**src/rtl/link_dest_pipe.sv**
```systemverilog
// Resolves the Execute destination for link-type ops and carries it through
// DEPTH post-Execute slots with hazard match flags. Option: LINK_ZERO_SUPPRESS_EN.
`ifndef EXE_JAL_OP
`define EXE_JAL_OP 8'h50
`endif
`ifndef EXE_JALR_OP
`define EXE_JALR_OP 8'h51
`endif
`ifndef EXE_BGEZAL_OP
`define EXE_BGEZAL_OP 8'h52
`endif
`ifndef EXE_BLTZAL_OP
`define EXE_BLTZAL_OP 8'h53
`endif

module link_dest_pipe #(
  parameter int REG_AW   = 5,
  parameter int LINK_REG = 31,
  parameter int OP_W     = 8,
  parameter int DEPTH    = 2
) (
  input  logic              clk,
  input  logic              resetn,
  input  logic              valid_e,
  input  logic [OP_W-1:0]   alucontrol_e,
  input  logic [REG_AW-1:0] writereg_e,
  input  logic              regwrite_e,
  input  logic [31:0]       pc_e,
  input  logic              advance,
  input  logic              flush,
  input  logic [REG_AW-1:0] rs_q,
  input  logic [REG_AW-1:0] rt_q,
  output logic [REG_AW-1:0] writereg_res_e,
  output logic              wb_valid,
  output logic              wb_we,
  output logic              wb_link,
  output logic [REG_AW-1:0] wb_reg,
  output logic [31:0]       wb_link_data,
  output logic [DEPTH-1:0]  hit_rs,
  output logic [DEPTH-1:0]  hit_rt,
  output logic [DEPTH-1:0]  fwd_rs,
  output logic [DEPTH-1:0]  fwd_rt
);

  localparam logic [OP_W-1:0] JAL_OP    = OP_W'(`EXE_JAL_OP);
  localparam logic [OP_W-1:0] JALR_OP   = OP_W'(`EXE_JALR_OP);
  localparam logic [OP_W-1:0] BGEZAL_OP = OP_W'(`EXE_BGEZAL_OP);
  localparam logic [OP_W-1:0] BLTZAL_OP = OP_W'(`EXE_BLTZAL_OP);
  localparam logic [REG_AW-1:0] LREG    = REG_AW'(LINK_REG);

  logic              is_link;
  logic [REG_AW-1:0] res_reg;
  logic              res_we;
  logic [31:0]       res_data;
  logic              live;
  logic              rs_ok;
  logic              rt_ok;

  logic [DEPTH-1:0]  v_q;
  logic [DEPTH-1:0]  we_q;
  logic [DEPTH-1:0]  lk_q;
  logic [REG_AW-1:0] rg_q [DEPTH];
  logic [31:0]       dt_q [DEPTH];

  // Destination and write-enable resolution for the instruction in Execute
  always_comb begin
    is_link = 1'b0;
    res_reg = writereg_e;
    unique case (1'b1)
      (alucontrol_e == JAL_OP),
      (alucontrol_e == BGEZAL_OP),
      (alucontrol_e == BLTZAL_OP): begin
        is_link = 1'b1;
        res_reg = LREG;
      end
      (alucontrol_e == JALR_OP): begin
        is_link = 1'b1;
        res_reg = (writereg_e == '0) ? LREG : writereg_e;
      end
      default: begin
        is_link = 1'b0;
        res_reg = writereg_e;
      end
    endcase
`ifdef LINK_ZERO_SUPPRESS_EN
    res_we = is_link | (regwrite_e & (res_reg != '0));
`else
    res_we = is_link | regwrite_e;
`endif
  end

  assign res_data       = pc_e + 32'd8;
  assign live           = valid_e & ~flush;
  assign writereg_res_e = res_reg;

`ifdef LINK_ZERO_SUPPRESS_EN
  assign rs_ok = (rs_q != '0);
  assign rt_ok = (rt_q != '0);
`else
  assign rs_ok = 1'b1;
  assign rt_ok = 1'b1;
`endif

  // Slot shift register: slot 0 takes Execute or a bubble, the rest shift
  always_ff @(posedge clk or negedge resetn) begin
    if (!resetn) begin
      v_q  <= '0;
      we_q <= '0;
      lk_q <= '0;
      for (int k = 0; k < DEPTH; k++) begin
        rg_q[k] <= '0;
        dt_q[k] <= '0;
      end
    end else begin
      if (advance | flush) begin
        v_q[0]  <= live;
        we_q[0] <= live & res_we;
        lk_q[0] <= live & is_link;
        rg_q[0] <= live ? res_reg : '0;
        dt_q[0] <= (live & is_link) ? res_data : '0;
      end
      if (advance) begin
        for (int k = 1; k < DEPTH; k++) begin
          v_q[k]  <= v_q[k-1];
          we_q[k] <= we_q[k-1];
          lk_q[k] <= lk_q[k-1];
          rg_q[k] <= rg_q[k-1];
          dt_q[k] <= dt_q[k-1];
        end
      end
    end
  end

  // Per-slot source matches against live writing entries
  always_comb begin
    hit_rs = '0;
    hit_rt = '0;
    for (int k = 0; k < DEPTH; k++) begin
      hit_rs[k] = v_q[k] & we_q[k] & (rg_q[k] == rs_q) & rs_ok;
      hit_rt[k] = v_q[k] & we_q[k] & (rg_q[k] == rt_q) & rt_ok;
    end
  end

  assign fwd_rs = hit_rs & (~hit_rs + 1'b1);
  assign fwd_rt = hit_rt & (~hit_rt + 1'b1);

  assign wb_valid     = v_q[DEPTH-1];
  assign wb_we        = we_q[DEPTH-1];
  assign wb_link      = lk_q[DEPTH-1];
  assign wb_reg       = rg_q[DEPTH-1];
  assign wb_link_data = dt_q[DEPTH-1];

endmodule

```
**config.mk**
```make
export PLATFORM = asap7
export DESIGN_NAME = link_dest_pipe
export DESIGN_NICKNAME = d
export VERILOG_FILES = /design/src/rtl/link_dest_pipe.sv
export SDC_FILE = /design/constraint.sdc
export NUM_CORES = 1
export LEC_CHECK = 0
export ABC_AREA = 1
export BUFFER_PORTS_ARGS = -buffer_cell BUFx2_ASAP7_75t_R
export CORE_AREA = 1.2 1.2 12.9 13.1
export CORNER = TC
export DETAILED_ROUTE_END_ITERATION = 10
export DIE_AREA = 0 0 14.1 14.3
export PLACE_DENSITY = 0.8
export SLEW_MARGIN = 20
export SYNTH_ARGS = -nofsm -noshare
export SYNTH_HDL_FRONTEND = slang
export SYNTH_SLANG_ARGS = --single-unit
export TNS_END_PERCENT = 50
```
**constraint.sdc**
```tcl
# times in ps, capacitances in fF
create_clock -name clk -period 418 [get_ports clk]
set_input_delay 41.8 -clock clk [delete_from_list [all_inputs] [get_ports clk]]
set_output_delay 41.8 -clock clk [all_outputs]
set_load 1 [all_outputs]
```
==> flow_metrics.env, run 1 <==
export IMPL_wirelength_um=1430
export IMPL_finalSetupTns_ps=0
export IMPL_fin_nets=792
export IMPL_cts_tree="done"
export IMPL_drive_above_1_share_pct=27.4
export IMPL_cts_sinks=80
export IMPL_synthTopCellsByArea="DFFASRHQNx1 (41%), NOR2x1 (8.1%), AO21x1 (6.3%)"
export IMPL_drtAntennaViolNets=0
export IMPL_htree_levels=3
export IMPL_firstDrtPassIters=4
export IMPL_synthArstFlopShare_pct=100
export IMPL_cts_buffer_depth=2
export IMPL_min_from="pc_e[17]"
export IMPL_crit_required_ps=376
export IMPL_wire_per_inst_um=1.74
export IMPL_synth_seq_cells=80
export IMPL_ys_warn_count=1
export IMPL_core_area_sq_um=135
export IMPL_period_share_pct=77.2
export IMPL_clkLatencyLatePin_ps=65
export IMPL_fp_dieW_um=14.1
export IMPL_rows=43
export IMPL_drt_iter0_markers=126
export IMPL_final_min_clock_period_ps=323
export IMPL_grt_pass1_vias=4946
export IMPL_synth_most_common_cell="INVx1"
export IMPL_die_area_sq_um=202
export IMPL_grt_pass1_wl_um=2350
export IMPL_holdWs_ps=2.10
export IMPL_ys_types=33
export IMPL_relSlewSlack_pct=37.3
export IMPL_tightest_slew_ps=200
export IMPL_clock_skew_ps=4.42
export IMPL_startpoint_type="flop"
export IMPL_min_path_type="in2reg"
export IMPL_end_kind="output port"
export IMPL_hpwl_um=1130
export IMPL_slew_viol_final=0
export IMPL_synth_cells=562
export IMPL_gp_congestion=0.555
export IMPL_p_leak_uw=0.0596
export IMPL_diodes=0
export IMPL_ir_drop_uv=1850
export IMPL_cts_root_buf="BUFx4"
export IMPL_status="complete, no violations"
export IMPL_chipHeight_um=14.3
export IMPL_path_class="reg2out"
export IMPL_power_density_mw_per_mm2=3880
export IMPL_area_delta_synth_final_pct=17.6
export IMPL_setup_violations_final=0
export IMPL_clkSlewWorstSetupHoldPaths_ps=27
export IMPL_synth_flop_cell="DFFASRHQNx1"
export IMPL_r2r_start="rg_q[7]$_DFFE_PN0P_"
export IMPL_num_io_pins=114
export IMPL_cts_resized_gates=0
export IMPL_ys_seq_area_share_pct=41.3
export IMPL_path_max_fanout=4
export IMPL_avgSynthCellArea_sq_um=0.131
export IMPL_io_buffer_count=113
export IMPL_yosys_area_top_type="DFFASRHQNx1"
export IMPL_cts_inserted_buffers=9
export IMPL_rsz0062_at_grt="false"
export IMPL_crit_start="rg_q[8]$_DFFE_PN0P_"
export IMPL_drc=0
export IMPL_via_per_inst=6.21
export IMPL_critical_path_arrival_ps=281
export IMPL_grt_util_all_layers_pct=8.84
export IMPL_final_hold_viol_count=0
export IMPL_synth_common_cells="INVx1 (105), DFFASRHQNx1 (80), NOR2x1 (68), AO21x1 (53), BUFx2 (50)"
export IMPL_max_freq_ghz=3.10
export IMPL_drv_cap=0
export IMPL_vias=5103
export IMPL_netlist_area_sq_um=73.5
export IMPL_start_util_pct=54.5
export IMPL_synth_top_area_share_pct=41.3
export IMPL_grt_max_degree=45
export IMPL_globalRouteOverflowTotal=0
-- layer usage --
layer	GRT usage (%)	wire [um]	vias to the layer above
M7	0	0	-
M6	0	0	0
M5	3.37	60	2
M4	2.48	156	58
M3	17.3	690	304
M2	20.2	527	2744
M1	-	-	1995
-- placed cells by master (no fill, tap or decap), types with 4 or more instances in the layout --
cell / netlist / routed
AND3x1: 9 / 9
NOR2x1: 68 / 68
OAI22x1: 13 / 13
AO21x1: 53 / 53
DFFASRHQNx1: 80 / 80
BUFx2: 50 / 129
NAND2x1: 40 / 40
AO32x1: 8 / 8
AND2x2: 19 / 19
TIEHIx1: 1 / 80
XOR2x2: 11 / 11
OAI21x1: 39 / 39
AOI21x1: 5 / 5
INVx1: 105 / 105
AND4x1: 7 / 7
OR2x2: 7 / 7
BUFx4: 0 / 9
NOR3x1: 8 / 8
AO22x1: 4 / 4
NAND3x1: 11 / 11
-- worst max-delay path, cell delays in order, from the launching register on --
cell         delay, ps
DFFASRHQNx1         78
INVx1               19
AO22x1              30
OR4x1               36
NOR2x1              18
NOR2x1              15
BUFx2               21
-- path summary, 6_finish.rpt --
kind | to | slack, ps | depth (start not counted)
max | fwd_rs[1] | 95 | 6
min | dt_q[49]$_DFFE_PN0P_ | 2 | 3
max reg2reg | wb_reg[2]$_DFFE_PN0P_ | 273 | 2
min reg2reg | dt_q[43]$_DFFE_PN0P_ | 59 | 1
max in group asynchronous | wb_link_data[21]$_DFFE_PN0P_ | 286 | 2
min in group asynchronous | wb_link_data[0]$_DFFE_PN0P_ | 8 | 1
-- cell type report --
cell class                      count  area [sq um]
Timing Repair Buffer              133          9.81
Clock buffer                        9         0.919
Tap cell                           86          2.51
Fill cell                         712          48.4
Sequential cell                    80          30.3
Inverter                          107          4.75
Tie cell                           80          3.50
Clock inverter                      7         0.685
Multi-Input combinational cell    320          33.9
-- stage by stage --
step / utilization, % / std cells / power, uW / area (sq um) / setup slack [ps]
floorplan: - / 641 / 176 / 76.9 / 179
global placement: 62.0 / 790 / 199 / 83.6 / 124
detailed placement: 62.0 / 790 / 200 / 83.6 / 117
CTS: 64.0 / 820 / 337 / 86.3 / 94.1
global route: 64.1 / 822 / 349 / 86.4 / 81.6
finish: 64.1 / 822 / 335 / 86.4 / 95.4
-- power by group --
| group | internal (uW) | switching, uW | total, uW |
|---|---|---|---|
| logic | 26.0 | 42.4 | 68.5 |
| registers | 127 | 2.72 | 129 |
| clock network | 48.4 | 88.6 | 137 |
| total | 201 | 134 | 335 |
-- repair_timing --
action | 4_1_cts | 5_1_grt
hold buffers | 14 | 2
hold endpoints to repair | 13 | 2
setup buffers | 0 | 0
-- kinds of logic (layout without fill, tap and decap cells) --
group                  after synthesis  count (layout)  share of synthesized area [%]
flip-flops                          80              80                           41.3
AO/OA/AOI/OAI                      127             127                           18.8
other                                1              80                         0.0595
AND/OR/NAND/NOR                    179             179                           24.3
buffers and inverters              161             256                           12.5
XOR/XNOR                            14              14                           3.06
No activity file was read; power rests on OpenSTA's default activity.
==> run 2, diff against run 1 <==
- ABC_AREA: 1 -> 0
- CORE_AREA: 1.2 1.2 12.9 13.1 -> 1.2 1.2 12.2 12.4
- DIE_AREA: 0 0 14.1 14.3 -> 0 0 13.4 13.6
- clock period: 418 -> 305 ps (I/O delays scaled with it)
==> run 2 against run 1 <==
Net effect:
- die area decreased by 9.6%
- sequential share of layout area increased by 2.2 points
- sequential power increased by 71%
- the run now ends with setup timing unresolved
==> flow_metrics.env, run 2 <==
export IMPL_drt_iter0_markers=134
export IMPL_final_common_cell="BUFx2"
export IMPL_area_delta_synth_final_pct=25.7
export IMPL_path_max_fanout=3
export IMPL_hpwl_um=965
export IMPL_finalPower_uw=564
export IMPL_status="finished, violations left"
export IMPL_drtAntennaViolNets=0
export IMPL_critical_path_arrival_ps=279
export IMPL_final_min_clock_period_ps=310
export IMPL_synth_most_common_cell="DFFASRHQNx1"
export IMPL_rows=40
export IMPL_cts_root_buf="BUFx4"
export IMPL_die_area_sq_um=182
export IMPL_finalSetupTns_ps=-4.63
export IMPL_tightest_slew_ps=152
export IMPL_wirelength_um=1300
export IMPL_ir_drop_uv=3090
export IMPL_relSlewSlack_pct=52.6
export IMPL_cts_sinks=80
export IMPL_cts_buffer_depth=2
export IMPL_clkLatencyLatePin_ps=63
export IMPL_vias=4521
export IMPL_slew_viol_final=0
export IMPL_final_setup_worst_slack_ps=-4.63
export IMPL_layout_common_cells="BUFx2 (152), DFFASRHQNx1 (80), TIEHIx1 (80)"
export IMPL_cts_inserted_buffers=9
export IMPL_globalRouteOverflowTotal=0
export IMPL_startpoint_type="flop"
export IMPL_drv_cap=0
export IMPL_path_class="reg2out"
export IMPL_gp_congestion=0.553
export IMPL_crit_required_ps=275
export IMPL_synthArstFlopShare_pct=100
export IMPL_fp_dieW_um=13.4
export IMPL_period_share_pct=102
export IMPL_grt_pass1_vias=4292
export IMPL_final_area_sq_um=81.3
export IMPL_synth_flop_cell="DFFASRHQNx1"
export IMPL_rsz0062_at_grt="true"
export IMPL_yosys_area_top_type="DFFASRHQNx1"
export IMPL_min_from="pc_e[7]"
export IMPL_hold_path_endpoint="dt_q[39]$_DFFE_PN0P_"
export IMPL_synthTopCellsByArea="DFFASRHQNx1 (47%), OAI22x1 (8.1%), OA21x2 (6.6%)"
export IMPL_hold_depth=3
export IMPL_num_io_pins=114
export IMPL_netlist_area_sq_um=64.6
export IMPL_start_util_pct=54.9
export IMPL_placed_cell_area_sq_um=75.0
export IMPL_min_path_type="in2reg"
export IMPL_clock_skew_ps=3.13
export IMPL_core_area_sq_um=118
export IMPL_htree_levels=3
export IMPL_power_density_mw_per_mm2=6940
export IMPL_chipHeight_um=13.6
export IMPL_ys_types=32
export IMPL_max_freq_ghz=3.23
export IMPL_p_leak_uw=0.0536
export IMPL_final_hold_viol_count=0
export IMPL_grt_util_all_layers_pct=8.79
export IMPL_io_buffer_count=113
export IMPL_end_kind="output port"
export IMPL_setup_violations_final=1
export IMPL_regToRegEndpoint="wb_reg[1]$_DFFE_PN0P_"
export IMPL_synth_common_cells="DFFASRHQNx1 (80), INVx1 (55), BUFx2 (54), NAND2x1 (42), OA21x2 (42)"
export IMPL_via_per_inst=6.28
export IMPL_synth_top_area_share_pct=46.9
export IMPL_cts_tree="done"
export IMPL_diodes=0
export IMPL_wire_per_inst_um=1.80
export IMPL_fin_nets=696
export IMPL_reg2reg_slack_ps=139
export IMPL_violations="setup timing"
export IMPL_synth_seq_cells=80
export IMPL_r2r_start="rg_q[6]$_DFFE_PN0P_"
export IMPL_clkSlewWorstSetupHoldPaths_ps=24
export IMPL_drc=0
export IMPL_grt_pass1_wl_um=2060
export IMPL_firstDrtPassIters=4
export IMPL_ys_seq_area_share_pct=46.9
export IMPL_rr_worst_depth=4
export IMPL_avgSynthCellArea_sq_um=0.151
export IMPL_drive_above_1_share_pct=45.6
export IMPL_synth_cells=429
export IMPL_ys_warn_count=1
export IMPL_grt_max_degree=58
-- run 2: worst max-delay path by stage --
stage	startpoint	to	slack (ps)
3_5_place_dp	pc_e[3]	dt_q[51]$_DFFE_PN0P_	44
2_1_floorplan	wb_reg[2]$_DFFE_PN0P_	fwd_rs[1]	71
4_1_cts	wb_reg[2]$_DFFE_PN0P_	fwd_rs[1]	-7
6_report	wb_reg[2]$_DFFE_PN0P_	fwd_rs[1]	-5
3_3_place_gp	pc_e[3]	dt_q[51]$_DFFE_PN0P_	46
5_1_grt	wb_reg[2]$_DFFE_PN0P_	fwd_rs[1]	-12
-- run 2: cell families (layout without fill, tap and decap cells) --
group                  count (synthesis)  after routing  share of synthesized area [%]
buffers and inverters                117            249                           11.0
AND/OR/NAND/NOR                      100            100                           14.6
AO/OA/AOI/OAI                         91             91                           17.4
flip-flops                            80             80                           46.9
XOR/XNOR                              40             40                           9.97
other                                  1             80                         0.0677
-- run 2: worst max-delay path, stage by stage (launching register included) --
cell and delay, ps:
DFFASRHQNx1 74, XOR2x2 41, AND4x1 27, OA211x2 28
OA31x2 28, BUFx3 17
-- run 2: what timing repair did --
| item | 4_1_cts | 5_1_grt |
|---|---|---|
| setup endpoints to repair | 4 | 4 |
| gates resized for setup | 1 | 1 |
| hold buffers | 39 | 2 |
| endpoints found under the hold margin | 57 | 2 |
| setup buffers | 7 | 8 |
| pin swaps | 3 | 4 |
-- run 2: routing by layer --
layer	track usage, %	vias to the layer above	wire length [um]	share of wire (%)
M7	0	-	0	0
M4	2.39	72	127	9.8
M5	3.93	0	70	5.4
M6	0	0	0	0
M2	19.3	2471	449	35
M3	17.5	271	649	50
M1	-	1707	-	-
-- run 2: through the flow --
stage / hold WS (ps) / setup slack [ps] / instances / util, %
floorplan: 9.34 / 70.8 / 508 / -
global route: 0.0438 / -11.8 / 720 / 69.0
CTS: 0.342 / -7.48 / 710 / 68.3
detailed placement: 50.9 / 43.7 / 648 / 63.7
global placement: 50.4 / 46.0 / 648 / 63.7
finish: 2.82 / -4.63 / 720 / 69.0
-- run 2: power by group --
part / switching, uW / internal (uW)
sequential: 6.65 / 214
combinational: 68.8 / 68.4
clock: 106 / 99.5
total: 182 / 382
-- run 2: area by class of cell --
type,instances,area [sq um]
clock inverter,3,0.262
multi-input combinational,231,27.2
tap,80,2.33
fill,625,36.5
tie,80,3.50
timing repair buffer,177,13.6
inverter,56,2.46
clock buffer,13,1.57
sequential,80,30.3
==> run 3, diff against run 2 <==
- ABC_AREA: 0 -> 1
- CAP_MARGIN: not set -> 20
- CORE_AREA: 1.2 1.2 12.2 12.4 -> 1.2 1.2 12.9 13.1
- DIE_AREA: 0 0 13.4 13.6 -> 0 0 14.1 14.3
==> run 3 against run 2 <==
Net effect:
- die area rose by 11%
- final cell count rose by 18%
- critical endpoint is now fwd_rt[1]
- worst setup slack improved by 2.7 ps
- the run still ends with setup timing unresolved
- register-to-register slack improved by 15 ps
- routed wire length rose by 14%
- sequential share of layout area fell by 3.3 points
- critical path type unchanged
- design area rose by 9.7%
- via count rose by 17%
==> flow_metrics.env, run 3 (synthesis gave the netlist of run 1 again) <==
export IMPL_status="finished, violations left"
export IMPL_violations="setup timing"
export IMPL_critPathSlowestCell="DFFASRHQNx1"
export IMPL_cpPeakStageDelay_ps=76
export IMPL_rsz0062_at_grt="true"
export IMPL_path_cells="XOR2x2 -> AND3x1 -> AND4x1 -> NOR2x1 -> BUFx3"
export IMPL_io_buffer_count=113
export IMPL_final_area_sq_um=89.1
export IMPL_slew_viol_final=0
export IMPL_max_freq_ghz=3.26
export IMPL_final_setup_worst_slack_ps=-1.96
export IMPL_drc=0
export IMPL_p_comb_share_pct=21.2
export IMPL_layout_common_cells="BUFx2 (143), INVx1 (105), DFFASRHQNx1 (80), TIEHIx1 (80), NOR2x1 (68)"
export IMPL_crit_required_ps=275
export IMPL_vias=5304
export IMPL_cts_tree="done"
export IMPL_switchingPower_uw=179
export IMPL_clkSlewWorstSetupHoldPaths_ps=27
export IMPL_power_density_mw_per_mm2=5370
export IMPL_globalRouteOverflowTotal=0
export IMPL_grt_pass1_vias=5089
export IMPL_firstDrtPassIters=4
export IMPL_hpwl_um=1140
export IMPL_final_min_clock_period_ps=307
export IMPL_placed_cell_area_sq_um=83.9
export IMPL_end_kind="output port"
export IMPL_path_max_fanout=4
export IMPL_cts_sinks=80
export IMPL_setup_violations_final=1
export IMPL_min_path_type="in2reg"
export IMPL_wirelength_um=1490
export IMPL_crit_family="flip-flops"
export IMPL_diodes=0
export IMPL_cp_depth=5
export IMPL_cts_root_buf="BUFx4"
export IMPL_final_common_cell="BUFx2"
export IMPL_tightest_slew_ps=142
export IMPL_startpoint_type="flop"
export IMPL_ir_drop_uv=2670
export IMPL_p_seq_share_pct=37.0
export IMPL_drtAntennaViolNets=0
export IMPL_via_per_inst=6.22
export IMPL_fin_nets=823
export IMPL_multiInputGateArea_sq_um=33.9
export IMPL_m2Wirelength_um=538
export IMPL_m4_length_um=150
export IMPL_final_hold_viol_count=0
export IMPL_fillers=744
export IMPL_htree_levels=3
export IMPL_core_area_sq_um=135
export IMPL_drt_iter0_markers=113
export IMPL_grt_max_degree=81
export IMPL_clockPowerShare_pct=41.8
export IMPL_p_sw_share_pct=37.5
export IMPL_clkLatencyLatePin_ps=65
export IMPL_critical_path_arrival_ps=276
export IMPL_p_int_uw=299
export IMPL_chipHeight_um=14.3
export IMPL_path_class="reg2out"
export IMPL_period_share_pct=101
export IMPL_p_leak_uw=0.0637
export IMPL_cts_buffer_depth=2
export IMPL_gp_congestion=0.568
export IMPL_cts_inserted_buffers=9
export IMPL_die_area_sq_um=202
export IMPL_num_io_pins=114
export IMPL_rows=43
export IMPL_start_util_pct=54.5
export IMPL_seq_area_sq_um=30.3
export IMPL_drive_above_1_share_pct=30.4
export IMPL_hold_depth=4
export IMPL_grt_util_all_layers_pct=9.19
export IMPL_wl_m3_um=737
export IMPL_grt_pass1_wl_um=2430
export IMPL_fp_dieW_um=14.1
export IMPL_wire_per_inst_um=1.74
export IMPL_path_buf_inv=1
export IMPL_drv_cap=0
export IMPL_postLayoutCoreUtil_pct=66.1
export IMPL_area_delta_synth_final_pct=21.3
export IMPL_clock_skew_ps=4.24
export IMPL_relSlewSlack_pct=55.7
export IMPL_rr_worst_depth=3
run 3: cell type report:
class | count | share of cell area, %
tie cells | 80 | 3.93
multi-input cells | 320 | 38.0
repair buffers | 164 | 13.9
inverters | 107 | 5.33
well taps | 86 | 2.81
clock inverters | 5 | 0.540
clock buffers | 11 | 1.42
flip-flops and latches | 80 | 34.0
run 3: worst register-to-register path: cells and delay by family, from the launching register on:
family          cells  stage delay [ps]
flops               1               76
buf+inv             2               42
compound gates      1               17
run 3: metrics by stage:
| stage | instances | power, uW | setup TNS, ps | hold WS [ps] | setup slack, ps |
|---|---|---|---|---|---|
| 2_1_floorplan | 641 | 242 | 0 | 9.34 | 83.6 |
| 5_1_grt | 853 | 498 | -38.1 | 1.12 | -13.6 |
| 4_1_cts | 848 | 480 | -7.00 | 2.21 | -5.26 |
| 3_3_place_gp | 792 | 273 | 0 | 48.9 | 39.6 |
| 3_5_place_dp | 792 | 274 | 0 | 51.2 | 32.4 |
| 6_report | 853 | 479 | -1.96 | 4.13 | -1.96 |
run 3: final timing paths:
| check | from | endpoint | slack, ps |
|---|---|---|---|
| min | pc_e[31] | dt_q[63]$_DFFE_PN0P_ | 4 |
| max in group asynchronous | resetn | wb_link_data[25]$_DFFE_PN0P_ | 252 |
| max reg2reg | rg_q[8]$_DFFE_PN0P_ | wb_reg[3]$_DFFE_PN0P_ | 154 |
| max | rg_q[5]$_DFFE_PN0P_ | fwd_rt[1] | -2 |
| min in group asynchronous | resetn | dt_q[32]$_DFFE_PN0P_ | 6 |
| min reg2reg | dt_q[43]$_DFFE_PN0P_ | dt_q[43]$_DFFE_PN0P_ | 59 |
run 3: power by group through the flow:
stage | sequential, uW | clock [uW] | combinational [uW]
4_1_cts | 177 | 203 | 100
5_1_grt | 177 | 213 | 107
3_5_place_dp | 183 | 0 | 91.0
3_3_place_gp | 183 | 0 | 89.8
2_1_floorplan | 183 | 0 | 59.1
6_report | 177 | 200 | 102
run 3: timing repair:
| item | 4_1_cts | 5_1_grt |
|---|---|---|
| gates resized for setup | 2 | 1 |
| hold buffers | 32 | 1 |
| endpoints found under the setup margin | 4 | 7 |
| setup buffers | 8 | 4 |
| pin swaps | 3 | 2 |
| endpoints found under the hold margin | 77 | 1 |
run 3: per-layer routing:
layer  track usage [%]  vias to the layer above  share of wire (%)
M7                   0                        -                  0
M2                20.7                     2868                 36
M3                18.5                      326                 50
M5                3.06                        0                4.0
M1                   -                     2058                  -
M6                   0                        0                  0
M4                2.70                       52                 10
